===== config.mk =====
export PLATFORM = ihp-sg13g2
export DESIGN_NAME = dot_seq_ctrl
export DESIGN_NICKNAME = d
export VERILOG_FILES = /design/src/rtl/dot_seq_ctrl.sv
export SDC_FILE = /design/constraint.sdc
export NUM_CORES = 1
export LEC_CHECK = 0
export BUFFER_PORTS_ARGS = -buffer_cell sg13g2_buf_2
export CAP_MARGIN = 20
export CELL_PAD_IN_SITES_DETAIL_PLACEMENT = 0
export CELL_PAD_IN_SITES_GLOBAL_PLACEMENT = 1
export CORE_UTILIZATION = 43
export CTS_CLUSTER_SIZE = 7
export DETAILED_ROUTE_END_ITERATION = 6
export PLACE_DENSITY_LB_ADDON = 0.1
export SETUP_SLACK_MARGIN = 0.4
export SYNTH_ARGS = -nofsm -noshare
export SYNTH_HDL_FRONTEND = slang
export SYNTH_SLANG_ARGS = --single-unit

===== constraint.sdc =====
create_clock -name clk -period 2.4 [get_ports clk]
set_clock_uncertainty 0.1 [all_clocks]
set_input_delay 0.48 -clock clk [delete_from_list [all_inputs] [get_ports clk]]
set_output_delay 0.48 -clock clk [all_outputs]
set_load 0.005 [all_outputs]

===== src/rtl/dot_seq_ctrl.sv =====
// ---------------------------------------------------------------------------
// dot_seq_ctrl
//
// Sequencer for an external dot_nxn multiply-accumulate unit. On a start
// request it walks the term selector from 0 to arraySize-1 (asserting clear
// on the first term so the accumulator restarts), waits macLatency cycles for
// the last term to reach z, captures z into result and holds it with
// result_valid until the consumer accepts it with result_ready.
//
// Parameters
//   arraySize    : number of vector terms per dot product
//   addressWidth : selector width, 2**addressWidth >= arraySize
//   zBits        : accumulator / result width
//   macLatency   : cycles from a term on the selector to its effect on z (>= 1)
//
// Ports
//   clk          : in  clock, rising edge active
//   rst          : in  asynchronous active-high reset
//   start        : in  request one dot product (honoured in IDLE only)
//   busy         : out high whenever the FSM is not IDLE
//   selector     : out term index to dot_nxn
//   clear        : out restart accumulation with the current term
//   z            : in  accumulator output from dot_nxn
//   result       : out captured dot product
//   result_valid : out result holds a completed dot product
//   result_ready : in  consumer accepts result
// ---------------------------------------------------------------------------
module dot_seq_ctrl #(
    parameter int arraySize    = 4,
    parameter int addressWidth = 2,
    parameter int zBits        = 28,
    parameter int macLatency   = 1
) (
    input  logic                    clk,
    input  logic                    rst,
    input  logic                    start,
    output logic                    busy,
    output logic [addressWidth-1:0] selector,
    output logic                    clear,
    input  logic [zBits-1:0]        z,
    output logic [zBits-1:0]        result,
    output logic                    result_valid,
    input  logic                    result_ready
);

    // Latency counter only needs to reach macLatency-1.
    localparam int LAT_W = (macLatency > 1) ? $clog2(macLatency) : 1;

    localparam logic [addressWidth-1:0] TERM_LAST = addressWidth'(arraySize - 1);
    localparam logic [addressWidth-1:0] TERM_ZERO = addressWidth'(0);
    localparam logic [addressWidth-1:0] TERM_ONE  = addressWidth'(1);
    localparam logic [LAT_W-1:0]        LAT_LAST  = LAT_W'(macLatency - 1);
    localparam logic [LAT_W-1:0]        LAT_ZERO  = LAT_W'(0);
    localparam logic [LAT_W-1:0]        LAT_ONE   = LAT_W'(1);

    typedef enum logic [1:0] {
        IDLE  = 2'd0,
        FEED  = 2'd1,
        DRAIN = 2'd2,
        HOLD  = 2'd3
    } state_t;

    state_t                  r_state;
    logic [addressWidth-1:0] r_term;
    logic [LAT_W-1:0]        r_lat;
    logic                    r_busy;
    logic [addressWidth-1:0] r_selector;
    logic                    r_clear;
    logic [zBits-1:0]        r_result;
    logic                    r_result_valid;

    // Sequencer FSM; all outputs are registered and change together with the
    // state so that selector/clear are aligned with the FEED cycles.
    always_ff @(posedge clk or posedge rst) begin
        if (rst) begin
            r_state        <= IDLE;
            r_term         <= TERM_ZERO;
            r_lat          <= LAT_ZERO;
            r_busy         <= 1'b0;
            r_selector     <= TERM_ZERO;
            r_clear        <= 1'b0;
            r_result       <= {zBits{1'b0}};
            r_result_valid <= 1'b0;
        end else begin
            case (r_state)
                IDLE: begin
                    if (start) begin
                        r_state    <= FEED;
                        r_term     <= TERM_ZERO;
                        r_busy     <= 1'b1;
                        r_selector <= TERM_ZERO;
                        // First term restarts the accumulator.
                        r_clear    <= 1'b1;
                    end else begin
                        r_busy     <= 1'b0;
                        r_selector <= TERM_ZERO;
                        r_clear    <= 1'b0;
                    end
                end

                FEED: begin
                    r_clear <= 1'b0;
                    // Compare against the last term explicitly so a non-power
                    // of two arraySize never lets the counter run past it.
                    if (r_term == TERM_LAST) begin
                        r_state    <= DRAIN;
                        r_term     <= TERM_ZERO;
                        r_selector <= TERM_ZERO;
                        r_lat      <= LAT_ZERO;
                    end else begin
                        r_term     <= r_term + TERM_ONE;
                        r_selector <= r_term + TERM_ONE;
                    end
                end

                DRAIN: begin
                    // z reflects the last term by the final DRAIN cycle.
                    if (r_lat == LAT_LAST) begin
                        r_state        <= HOLD;
                        r_lat          <= LAT_ZERO;
                        r_result       <= z;
                        r_result_valid <= 1'b1;
                    end else begin
                        r_lat <= r_lat + LAT_ONE;
                    end
                end

                HOLD: begin
                    // start is deliberately ignored here, even alongside
                    // result_ready; the consumer re-issues it from IDLE.
                    if (result_ready) begin
                        r_state        <= IDLE;
                        r_busy         <= 1'b0;
                        r_result_valid <= 1'b0;
                    end else begin
                        r_result_valid <= 1'b1;
                    end
                end

                default: begin
                    r_state        <= IDLE;
                    r_term         <= TERM_ZERO;
                    r_lat          <= LAT_ZERO;
                    r_busy         <= 1'b0;
                    r_selector     <= TERM_ZERO;
                    r_clear        <= 1'b0;
                    r_result_valid <= 1'b0;
                end
            endcase
        end
    end

    assign busy         = r_busy;
    assign selector     = r_selector;
    assign clear        = r_clear;
    assign result       = r_result;
    assign result_valid = r_result_valid;

endmodule


**Word level (Yosys, flattened, before mapping)**

Index checks and enable logic that the tools add are counted.

- Bits in registers: 38
- Input bits: 32
- Output and inout bits: 33
- Word-level logic and storage cells: 49

- Add/subtract/negate cells: 2
- Eq/ne operators: 8
- Muxes and demuxes: 19
- Bitwise logic cells: 1
- Reduce and logical (&&, ||, !) cells: 11

Operator list:

| cell | number |
|---|---|
| $mux W2 | 6 |
| $reduce_and A2 Y1 | 5 |
| $ne A2 B2 Y1 const B | 4 |
| $pmux W1 S2 | 4 |
| $pmux W2 S2 | 2 |
| $pmux W2 S4 | 1 |
| $reduce_bool A2 Y1 | 4 |
| $eq A2 B2 Y1 const B | 3 |
| $mux W1 | 6 |
| $reduce_and A4 Y1 | 1 |
| $add A2 B1 Y2 const B | 1 |
| $eq A2 B1 Y1 const B | 1 |
| $logic_not A2 Y1 | 1 |
| $add A1 B1 Y1 const B | 1 |
| $not A1 Y1 | 1 |

**Depth between registers and ports, before layout**

Gate-level depths: netlist (run 1).

- Depth in word-level cells: 3
- Gate-level depth with buffers: 5
- Gate-level depth less buffers: 3

**Worst setup path after synthesis (run 1)**

No wires, ideal clock.

- Path kind: input to register
- Start: in start
- End: reg r_term[0]
- Library setup time: 0.117 ns
- Arrival time: 0.751 ns
- Required time: 2.183 ns
- Path slack: 1.432 ns
- Cell stages on the path: 3
- Buffers on the path: 0
- Cell sequence: nor2_1 or2_1 a21o_1

- Cells in the longest elaborated chain, start to end: 2

Ends and longest elaborated chain:

| item | line | source |
|---|---|---|
| start, declared | 36 | `input logic start,` |
| $ne A2 B2 Y1 (no line) | - |  |
| $reduce_and A2 Y1 (no line) | - |  |
| end signal, assigned | 111 | `r_term <= r_term + TERM_ONE;` |
| end, declared | 64 | `logic [addressWidth-1:0] r_term;` |

Every way passes these cells.
A chain may end at the register's enable or synchronous reset.

**Worst setup path after layout (run 1)**

- Start: reg r_state[1]
- End: reg r_result[12] (netlist: result[12])

- Cells in the longest elaborated chain, start to end: 2

Ends and longest elaborated chain:

| item | line | source |
|---|---|---|
| start, declared | 63 | `state_t r_state;` |
| start signal, assigned | 76 | `r_state <= IDLE;` |
| start signal, assigned | 88 | `r_state <= FEED;` |
| start signal, assigned | 106 | `r_state <= DRAIN;` |
| $eq A2 B2 Y1 | 85 | `case (r_state)` |
| $reduce_and A2 Y1 (no line) | - |  |
| end signal, assigned | 82 | `r_result <= {zBits{1'b0}};` |
| end signal, assigned | 121 | `r_result <= z;` |
| end, declared | 69 | `logic [zBits-1:0] r_result;` |

Every way passes these cells.

==> results of run 1 <==
state kept, by name, summed over array words and instances, names as in the netlist:
register      flops
result           28
r_state           2
r_term            2
selector          2
busy              1
clear             1
result_valid      1
kinds of logic (layout without fill, tap and decap cells):
kind of cell | after synthesis | after routing
buf+inv | 10 | 91
simple gates | 13 | 13
compound gates | 10 | 10
mux | 29 | 29
flops | 37 | 37
xor+xnor | 1 | 1
layer usage:
layer / vias to the layer above / global-route usage, %
Metal5: - / 0
Metal4: 0 / 0
Metal3: 4 / 8.87
Metal2: 438 / 13.2
Metal1: 531 / -
layout make-up:
type | instances | area, µm²
sequential | 37 | 1810
timing repair buffer | 73 | 650
clock buffer | 9 | 131
fill | 329 | 2590
clock inverter | 3 | 16.3
multi-input combinational | 53 | 755
inverter | 6 | 38.1
power by group through the flow:
stage,combinational [mW],sequential [mW],clock (mW)
floorplan,0.364,1.37,0
global placement,0.593,1.38,0
detailed placement,0.595,1.39,0
CTS,0.601,1.38,0.285
global route,0.647,1.41,0.308
finish,0.585,1.38,0.275
critical path, stage by stage, from the launching register on:
cell      delay (ns)
dfrbpq_1        0.23
inv_4           0.05
nor2_2          0.19
buf_2           0.21
buf_1           0.23
mux2_1          0.22
placed cells by master, fill, tap and decap left out:
master,n
buf_4,9
a22oi_1,1
inv_4,1
a21oi_1,1
nor2_1,3
and3_1,1
nor2_2,1
nand2_1,5
buf_2,66
inv_1,8
a221oi_1,1
nand2b_1,2
mux2_1,29
a21o_1,2
or2_1,1
buf_1,7
xnor2_1,1
o21ai_1,5
dfrbpq_1,37
path summary, 6_finish.rpt:
path                       slack (ns)  depth (start not counted)   startpoint           end
max                              1.06                          5   r_state[1]    result[12]
min                              0.19                          2  selector[1]   selector[1]
max reg2reg                      1.06                          5   r_state[1]    result[12]
min reg2reg                      0.19                          2  selector[1]   selector[1]
max in group asynchronous        1.25                          4          rst  result_valid
min in group asynchronous        0.49                          2          rst    result[26]
per-stage QoR:
step / cell area (µm²) / total power [mW] / util [%] / setup WS, ns / hold WS (ns)
floorplan: 2730 / 1.73 / - / 0.969 / 0.175
CTS: 3400 / 2.27 / 56.8 / 1.04 / 0.193
detailed placement: 3260 / 1.99 / 54.4 / 1.02 / 0.180
global route: 3400 / 2.36 / 56.8 / 0.933 / 0.203
global placement: 3260 / 1.98 / 54.4 / 1.06 / 0.180
finish: 3400 / 2.24 / 56.8 / 1.06 / 0.191
synth_stat cells (all sizes together):
| library cell | number |
|---|---|
| xnor2 | 1 |
| or2 | 1 |
| and3 | 1 |
| buf | 4 |
| a21oi | 1 |
| nand2b | 2 |
| a21o | 2 |
| a22oi | 1 |
| mux2 | 29 |
| dfrbpq | 37 |
| o21ai | 5 |
| nor2 | 4 |
| a221oi | 1 |
| nand2 | 5 |
| inv | 6 |
==> flow_metrics.env, run 1 <==
export IMPL_swShare_pct=20.8
export IMPL_grt_pass1_vias=1150
export IMPL_post_cts_setup_buffers=0
export IMPL_synth_area_um2=2730
export IMPL_synth_compound_area_share_pct=3.85
export IMPL_power_share_clock_pct=12.3
export IMPL_seqPwrFrac_pct=61.6
export IMPL_peakVddDrop_mv=7.34
export IMPL_firstDrtPassIters=4
export IMPL_synth_area_mux_share_pct=19.2
export IMPL_synth_comb_area_leader="multiplexers"
export IMPL_internal_power_mw=1.77
export IMPL_worstPathMaxFanout=8
export IMPL_antenna_found_initial=0
export IMPL_nets=212
export IMPL_grt_pass1_wl_um=7460
export IMPL_status="completed"
export IMPL_cts_tree="done"
export IMPL_synth_fp_nets=132
export IMPL_yosysTopAreaCell="dfrbpq_1"
export IMPL_crit_type="reg -> reg"
export IMPL_highest_layer="Metal4"
export IMPL_die_h_um=115
export IMPL_yosys_top_cells_area="dfrbpq_1, mux2_1, buf_16, o21ai_1, nand2_1"
export IMPL_cts_resized=0
export IMPL_fin_crit_ns=1.34
export IMPL_p_switching_mw=0.465
export IMPL_num_antenna_cells=0
export IMPL_synth_top_area_share_pct=66.3
export IMPL_maxCapViolCount=0
export IMPL_nWellTaps=0
export IMPL_wl_metal4_um=12
export IMPL_root_buffer="buf_4"
export IMPL_rsz0062_at_grt="false"
export IMPL_die_w_um=115
export IMPL_synth_cell_types=19
export IMPL_drive_above_1_share_pct=42.5
export IMPL_vias=973
export IMPL_hold_viol_final=0
export IMPL_cts_hold_buffers=0
export IMPL_arrival_ns=1.34
export IMPL_grt_max_degree=9
export IMPL_drt_iter0_markers=78
export IMPL_power_density_nw_per_um2=658
export IMPL_critPathLaunchType="flip-flop"
export IMPL_clock_path_buffers=2
export IMPL_netlist_instances=100
export IMPL_grtUsageTotal_pct=5.40
export IMPL_grt_overflow_total=0
export IMPL_clk_pin_slew_ns=0.04
export IMPL_cts_max_level=3
export IMPL_critPathRequiredTime_ns=2.40
export IMPL_fin_crit_sh_pct=55.8
export IMPL_yosys_area_share_xor_xnor_pct=0.531
export IMPL_place_congestion=0.561
export IMPL_dr_wl_metal3_um=2360
export IMPL_io_pins=65
export IMPL_report_final_slew_viol_count=0
export IMPL_ys_warn_count=1
export IMPL_initial_utilization_pct=45.7
export IMPL_dpl_cell_count=169
export IMPL_cts_sinks=37
export IMPL_relSlewSlack_pct=90.8
export IMPL_area_growth_pct=24.4
export IMPL_cts_made_buffers=9
export IMPL_fmax_mhz=746
export IMPL_seq_area_frac_synth_pct=66.3
export IMPL_dieArea_um2=13200
export IMPL_synth_area_per_cell_um2=27.3
export IMPL_drc_errors=0
export IMPL_synth_simple_area_share_pct=3.98
export IMPL_p_leak_nw=179
export IMPL_port_buffer_count=64
export IMPL_synth_seq_cells=37
export IMPL_wirelength_um=5000
export IMPL_ant_nets=0
export IMPL_fin_tns_setup_ns=0
export IMPL_combPwrFrac_pct=26.1
export IMPL_via_per_inst=5.38
export IMPL_clk_latency_ns=0.22
export IMPL_wl_per_cell_um=27.6
export IMPL_metal2Wirelength_um=2630
export IMPL_cp_end_kind="flip-flop"
export IMPL_core_um2=5990
export IMPL_setup_violations_final=0
export IMPL_fp_row_count=20
export IMPL_finalNonFillerCells=181
export IMPL_place_hpwl_um=4030
export IMPL_worst_pin_slew_ns=0.232
export IMPL_min_delay_path_class="reg -> reg"
export IMPL_fanout_violations=0
(Power assumes the default switching activity.)
==> inputs of run 2 (changes only) <==
--- a/config.mk
+++ b/config.mk
@@ -9,7 +9,7 @@
 export CAP_MARGIN = 20
 export CELL_PAD_IN_SITES_DETAIL_PLACEMENT = 0
 export CELL_PAD_IN_SITES_GLOBAL_PLACEMENT = 1
-export CORE_UTILIZATION = 43
+export CORE_UTILIZATION = 40
 export CTS_CLUSTER_SIZE = 7
 export DETAILED_ROUTE_END_ITERATION = 6
 export PLACE_DENSITY_LB_ADDON = 0.1
==> constraint.sdc (replaced) <==
create_clock -name clk -period 1.24 [get_ports clk]
set_clock_uncertainty 0.1 [all_clocks]
set_input_delay 0.248 -clock clk [delete_from_list [all_inputs] [get_ports clk]]
set_output_delay 0.248 -clock clk [all_outputs]
set_load 0.005 [all_outputs]
==> flow_metrics.env, run 2 (synthesis results as in run 1) <==
export IMPL_cts_max_level=3
export IMPL_placed_area_um2=3310
export IMPL_dieArea_um2=13800
export IMPL_maxCapViolCount=0
export IMPL_worstPathCellList="inv_4 > nor2_2 > buf_8 > buf_2 > mux2_1"
export IMPL_p_leak_nw=189
export IMPL_firstDrtPassIters=2
export IMPL_wirelength_um=5480
export IMPL_power_share_clock_pct=12.1
export IMPL_die_w_um=118
export IMPL_status="completed"
export IMPL_critPathLaunchType="flip-flop"
export IMPL_max_stage_delay_ns=0.21
export IMPL_crit_family="buffers and inverters"
export IMPL_hold_viol_final=0
export IMPL_fin_tns_setup_ns=0
export IMPL_layout_cells_most_common="buf_2"
export IMPL_cts_made_buffers=9
export IMPL_arrival_ns=0.93
export IMPL_slowest_stage="dfrbpq_2"
export IMPL_drc_errors=0
export IMPL_nWellTaps=0
export IMPL_critical_path_buf_inv_count=3
export IMPL_grt_overflow_total=0
export IMPL_report_final_slew_viol_count=0
export IMPL_fanout_violations=0
export IMPL_internal_power_mw=3.85
export IMPL_power_density_nw_per_um2=1230
export IMPL_worst_pin_slew_ns=0.254
export IMPL_swShare_pct=21.3
export IMPL_place_hpwl_um=4020
export IMPL_metal2Wirelength_um=2850
export IMPL_ant_nets=0
export IMPL_grt_pass1_vias=1272
export IMPL_critPathRequiredTime_ns=1.25
export IMPL_fin_crit_ns=0.918
export IMPL_p_switching_mw=1.04
export IMPL_worstPathMaxFanout=4
export IMPL_cp_end_kind="flip-flop"
export IMPL_num_antenna_cells=0
export IMPL_cts_sinks=37
export IMPL_fmax_mhz=1090
export IMPL_clk_latency_ns=0.22
export IMPL_fin_area_um2=3980
export IMPL_fp_row_count=21
export IMPL_combPwrFrac_pct=33.9
export IMPL_rsz0062_at_grt="true"
export IMPL_drt_iter0_markers=30
export IMPL_mostFrequentLayoutCells="buf_2, buf_1, dfrbpq_1"
export IMPL_port_buffer_count=64
export IMPL_vias=1089
export IMPL_io_pins=65
export IMPL_clk_pin_slew_ns=0.04
export IMPL_drive_above_1_share_pct=41.5
export IMPL_grt_pass1_wl_um=8500
export IMPL_core_um2=6520
export IMPL_fin_crit_sh_pct=74.0
export IMPL_largest_register_ffs=28
export IMPL_relSlewSlack_pct=89.9
export IMPL_place_congestion=0.539
export IMPL_clock_path_buffers=2
export IMPL_grtUsageTotal_pct=5.76
export IMPL_nets=256
export IMPL_setup_violations_final=0
export IMPL_initial_utilization_pct=42.0
export IMPL_cts_tree="done"
export IMPL_grt_max_degree=9
export IMPL_min_delay_path_class="in -> reg"
export IMPL_seqPwrFrac_pct=54.0
export IMPL_antenna_found_initial=0
export IMPL_crit_type="reg -> reg"
export IMPL_root_buffer="buf_4"
export IMPL_wl_per_cell_um=23.9
export IMPL_wl_metal4_um=2
export IMPL_fill_cells=336
export IMPL_peakVddDrop_mv=6.07
export IMPL_area_growth_pct=45.5
export IMPL_cts_hold_buffers=0
export IMPL_via_per_inst=4.76
export IMPL_die_h_um=118
export IMPL_dr_wl_metal3_um=2630
==> run 2: final cells by class <==
cell class | count | area, µm² | area share (%)
clock inverters | 3 | 16.3 | 0.411
clock buffers | 13 | 160 | 4.01
inverters | 6 | 43.5 | 1.09
multi-input cells | 53 | 762 | 19.2
repair buffers | 117 | 1170 | 29.5
flip-flops and latches | 37 | 1820 | 45.8
==> run 2: through the flow <==
stage | hold WS [ns] | util, % | power, mW | setup slack, ns | std cells
after floorplan | 0.175 | - | 3.36 | 0.404 | 100
after global placement | 0.188 | 50.8 | 3.86 | 0.235 | 173
after detailed placement | 0.184 | 50.8 | 3.88 | 0.192 | 173
after CTS | 0.101 | 60.0 | 4.86 | 0.334 | 222
after global routing | 0.0927 | 61.0 | 5.16 | 0.292 | 229
final | 0.110 | 61.0 | 4.90 | 0.322 | 229
==> run 2: worst paths after layout <==
check	startpoint	endpoint	slack, ns	cells past startpoint
hold reg to reg	result[27]	result[27]	0.22	1
setup reg to reg	r_state[1]	result[3]	0.32	5
setup / recovery	r_state[1]	result[3]	0.32	5
min in group asynchronous	rst	result[15]	0.15	2
hold / removal	z[9]	result[9]	0.11	2
max in group asynchronous	rst	result[13]	0.57	3
==> run 2: worst register-to-register path: stages, from the launching register on <==
cell and delay (ns):
dfrbpq_2 0.21, inv_4 0.03, nor2_2 0.11, buf_8 0.12, buf_2 0.08, mux2_1 0.16
==> run 2: power by group through the flow <==
stage                     Combinational (mW)  Clock, mW  Sequential [mW]
after floorplan                        0.705          0             2.66
after global placement                  1.18          0             2.67
after detailed placement                1.21          0             2.68
after CTS                               1.61      0.615             2.64
after global routing                    1.81      0.663             2.69
final                                   1.66      0.595             2.64
==> run 2: per-layer routing <==
layer	vias up	share of wire (%)	global-route usage [%]
Metal1	626	-	-
Metal2	461	52	14.0
Metal3	2	48	9.57
Metal4	0	0.037	0
Metal5	-	0	0
==> run 2: repair_timing <==
action                                  4_1_cts  5_1_grt
setup buffers                                33        7
endpoints found under the hold margin         0        0
cloned                                        0        0
gates resized for setup                      18        7
pin swaps                                     1        1
endpoints found under the setup margin       64       68
==> inputs of run 3 (changes only) <==
==> constraint.sdc (replaced) <==
create_clock -name clk -period 0.9 [get_ports clk]
set_clock_uncertainty 0.1 [all_clocks]
set_input_delay 0.18 -clock clk [delete_from_list [all_inputs] [get_ports clk]]
set_output_delay 0.18 -clock clk [all_outputs]
set_load 0.005 [all_outputs]
==> flow_metrics.env, run 3 (synthesis results as in run 1) <==
export IMPL_status="completed"
export IMPL_num_antenna_cells=0
export IMPL_layout_cells_most_common="buf_2"
export IMPL_grtUsageTotal_pct=5.93
export IMPL_grt_pass1_vias=1240
export IMPL_power_density_nw_per_um2=1680
export IMPL_drive_above_1_share_pct=44.6
export IMPL_mostFrequentLayoutCells="buf_2, buf_1, mux2_1, dfrbpq_1, buf_4"
export IMPL_critPathRequiredTime_ns=0.90
export IMPL_core_um2=6520
export IMPL_clk_latency_ns=0.22
export IMPL_largest_register_ffs=28
export IMPL_cts_sinks=37
export IMPL_relSlewSlack_pct=95.2
export IMPL_place_hpwl_um=3970
export IMPL_clock_path_buffers=2
export IMPL_slowest_stage="dfrbpq_2"
export IMPL_fin_crit_sh_pct=95.6
export IMPL_vias=1073
export IMPL_critical_path_buf_inv_count=3
export IMPL_worstPathMaxFanout=8
export IMPL_fin_crit_ns=0.861
export IMPL_fanout_violations=0
export IMPL_critPathLaunchType="flip-flop"
export IMPL_p_total_mw=6.74
export IMPL_drt_iter0_markers=27
export IMPL_port_buffer_count=64
export IMPL_arrival_ns=0.87
export IMPL_max_stage_delay_ns=0.20
export IMPL_ant_nets=0
export IMPL_finish_utilization_pct=61.5
export IMPL_p_leak_nw=186
export IMPL_firstDrtPassIters=4
export IMPL_via_per_inst=4.61
export IMPL_wl_per_cell_um=23.7
export IMPL_hold_viol_final=0
export IMPL_maxCapViolCount=0
export IMPL_rsz0062_at_grt="true"
export IMPL_nets=260
export IMPL_fill_cells=346
export IMPL_wirelength_um=5530
export IMPL_grt_max_degree=9
export IMPL_worst_pin_slew_ns=0.120
export IMPL_root_buffer="buf_4"
export IMPL_fin_area_um2=4010
export IMPL_timing_hold_ws_ns=0.0490
export IMPL_report_final_slew_viol_count=0
export IMPL_min_delay_path_class="in -> reg"
export IMPL_placed_area_um2=3370
export IMPL_fmax_mhz=1160
export IMPL_setup_violations_final=0
export IMPL_cts_tree="done"
export IMPL_dieArea_um2=13800
export IMPL_fp_row_count=21
export IMPL_cts_hold_buffers=0
export IMPL_crit_family="buffers and inverters"
export IMPL_clk_pin_slew_ns=0.04
export IMPL_fin_tns_setup_ns=0
export IMPL_rrSetupSlack_ns=0.04
export IMPL_area_growth_pct=46.5
export IMPL_grt_overflow_total=0
export IMPL_initial_utilization_pct=42.0
export IMPL_cts_max_level=3
export IMPL_die_h_um=118
export IMPL_drc_errors=0
export IMPL_place_congestion=0.519
export IMPL_grt_pass1_wl_um=8640
export IMPL_io_pins=65
export IMPL_crit_type="reg -> reg"
export IMPL_die_w_um=118
export IMPL_nWellTaps=0
export IMPL_cts_made_buffers=9
export IMPL_antenna_found_initial=0
export IMPL_worstPathCellList="inv_4 > nor2_2 > buf_2 > buf_8 > mux2_1"
export IMPL_cp_end_kind="flip-flop"
export IMPL_peakVddDrop_mv=9.84
run 3: worst paths after layout:
path                               endpoint  cells after the start         from
worst max-delay path             result[19]                      5   r_state[1]
worst min-delay path             result[26]                      2        z[26]
worst max register to register   result[19]                      5   r_state[1]
worst min register to register  selector[0]                      1  selector[0]
max in group asynchronous        result[20]                      4          rst
min in group asynchronous       selector[1]                      2          rst
run 3: cell type report:
| type | count | area [µm²] | area share, % |
|---|---|---|---|
| clock buffers | 13 | 160 | 3.99 |
| clock inverters | 3 | 16.3 | 0.408 |
| inverters | 6 | 67.1 | 1.68 |
| multi-input cells | 53 | 771 | 19.2 |
| flip-flops and latches | 37 | 1830 | 45.6 |
| repair buffers | 121 | 1160 | 29.1 |
run 3: power by group:
part / internal [mW] / switching (mW)
registers: 3.40 / 0.266
logic: 1.48 / 0.780
clock network: 0.426 / 0.381
run 3: per-stage QoR:
| stage | cells | worst slack [ns] |
|---|---|---|
| finish | 233 | 0.0394 |
| global route | 233 | -0.00836 |
| CTS | 223 | 0.0286 |
| detailed placement | 174 | -0.0265 |
| global placement | 174 | 0.0238 |
| floorplan | 100 | 0.0815 |
run 3: what timing repair did:
| action | CTS | global route |
|---|---|---|
| pin swaps | 1 | 3 |
| setup buffers | 33 | 10 |
| endpoints found under the setup margin | 79 | 70 |
| resized for setup | 15 | 13 |
run 3: layer usage:
| layer | GRT usage, % | routed length (µm) |
|---|---|---|
| Metal5 | 0 | 0 |
| Metal4 | 0 | 0 |
| Metal3 | 8.75 | 2230 |
| Metal2 | 15.9 | 3300 |
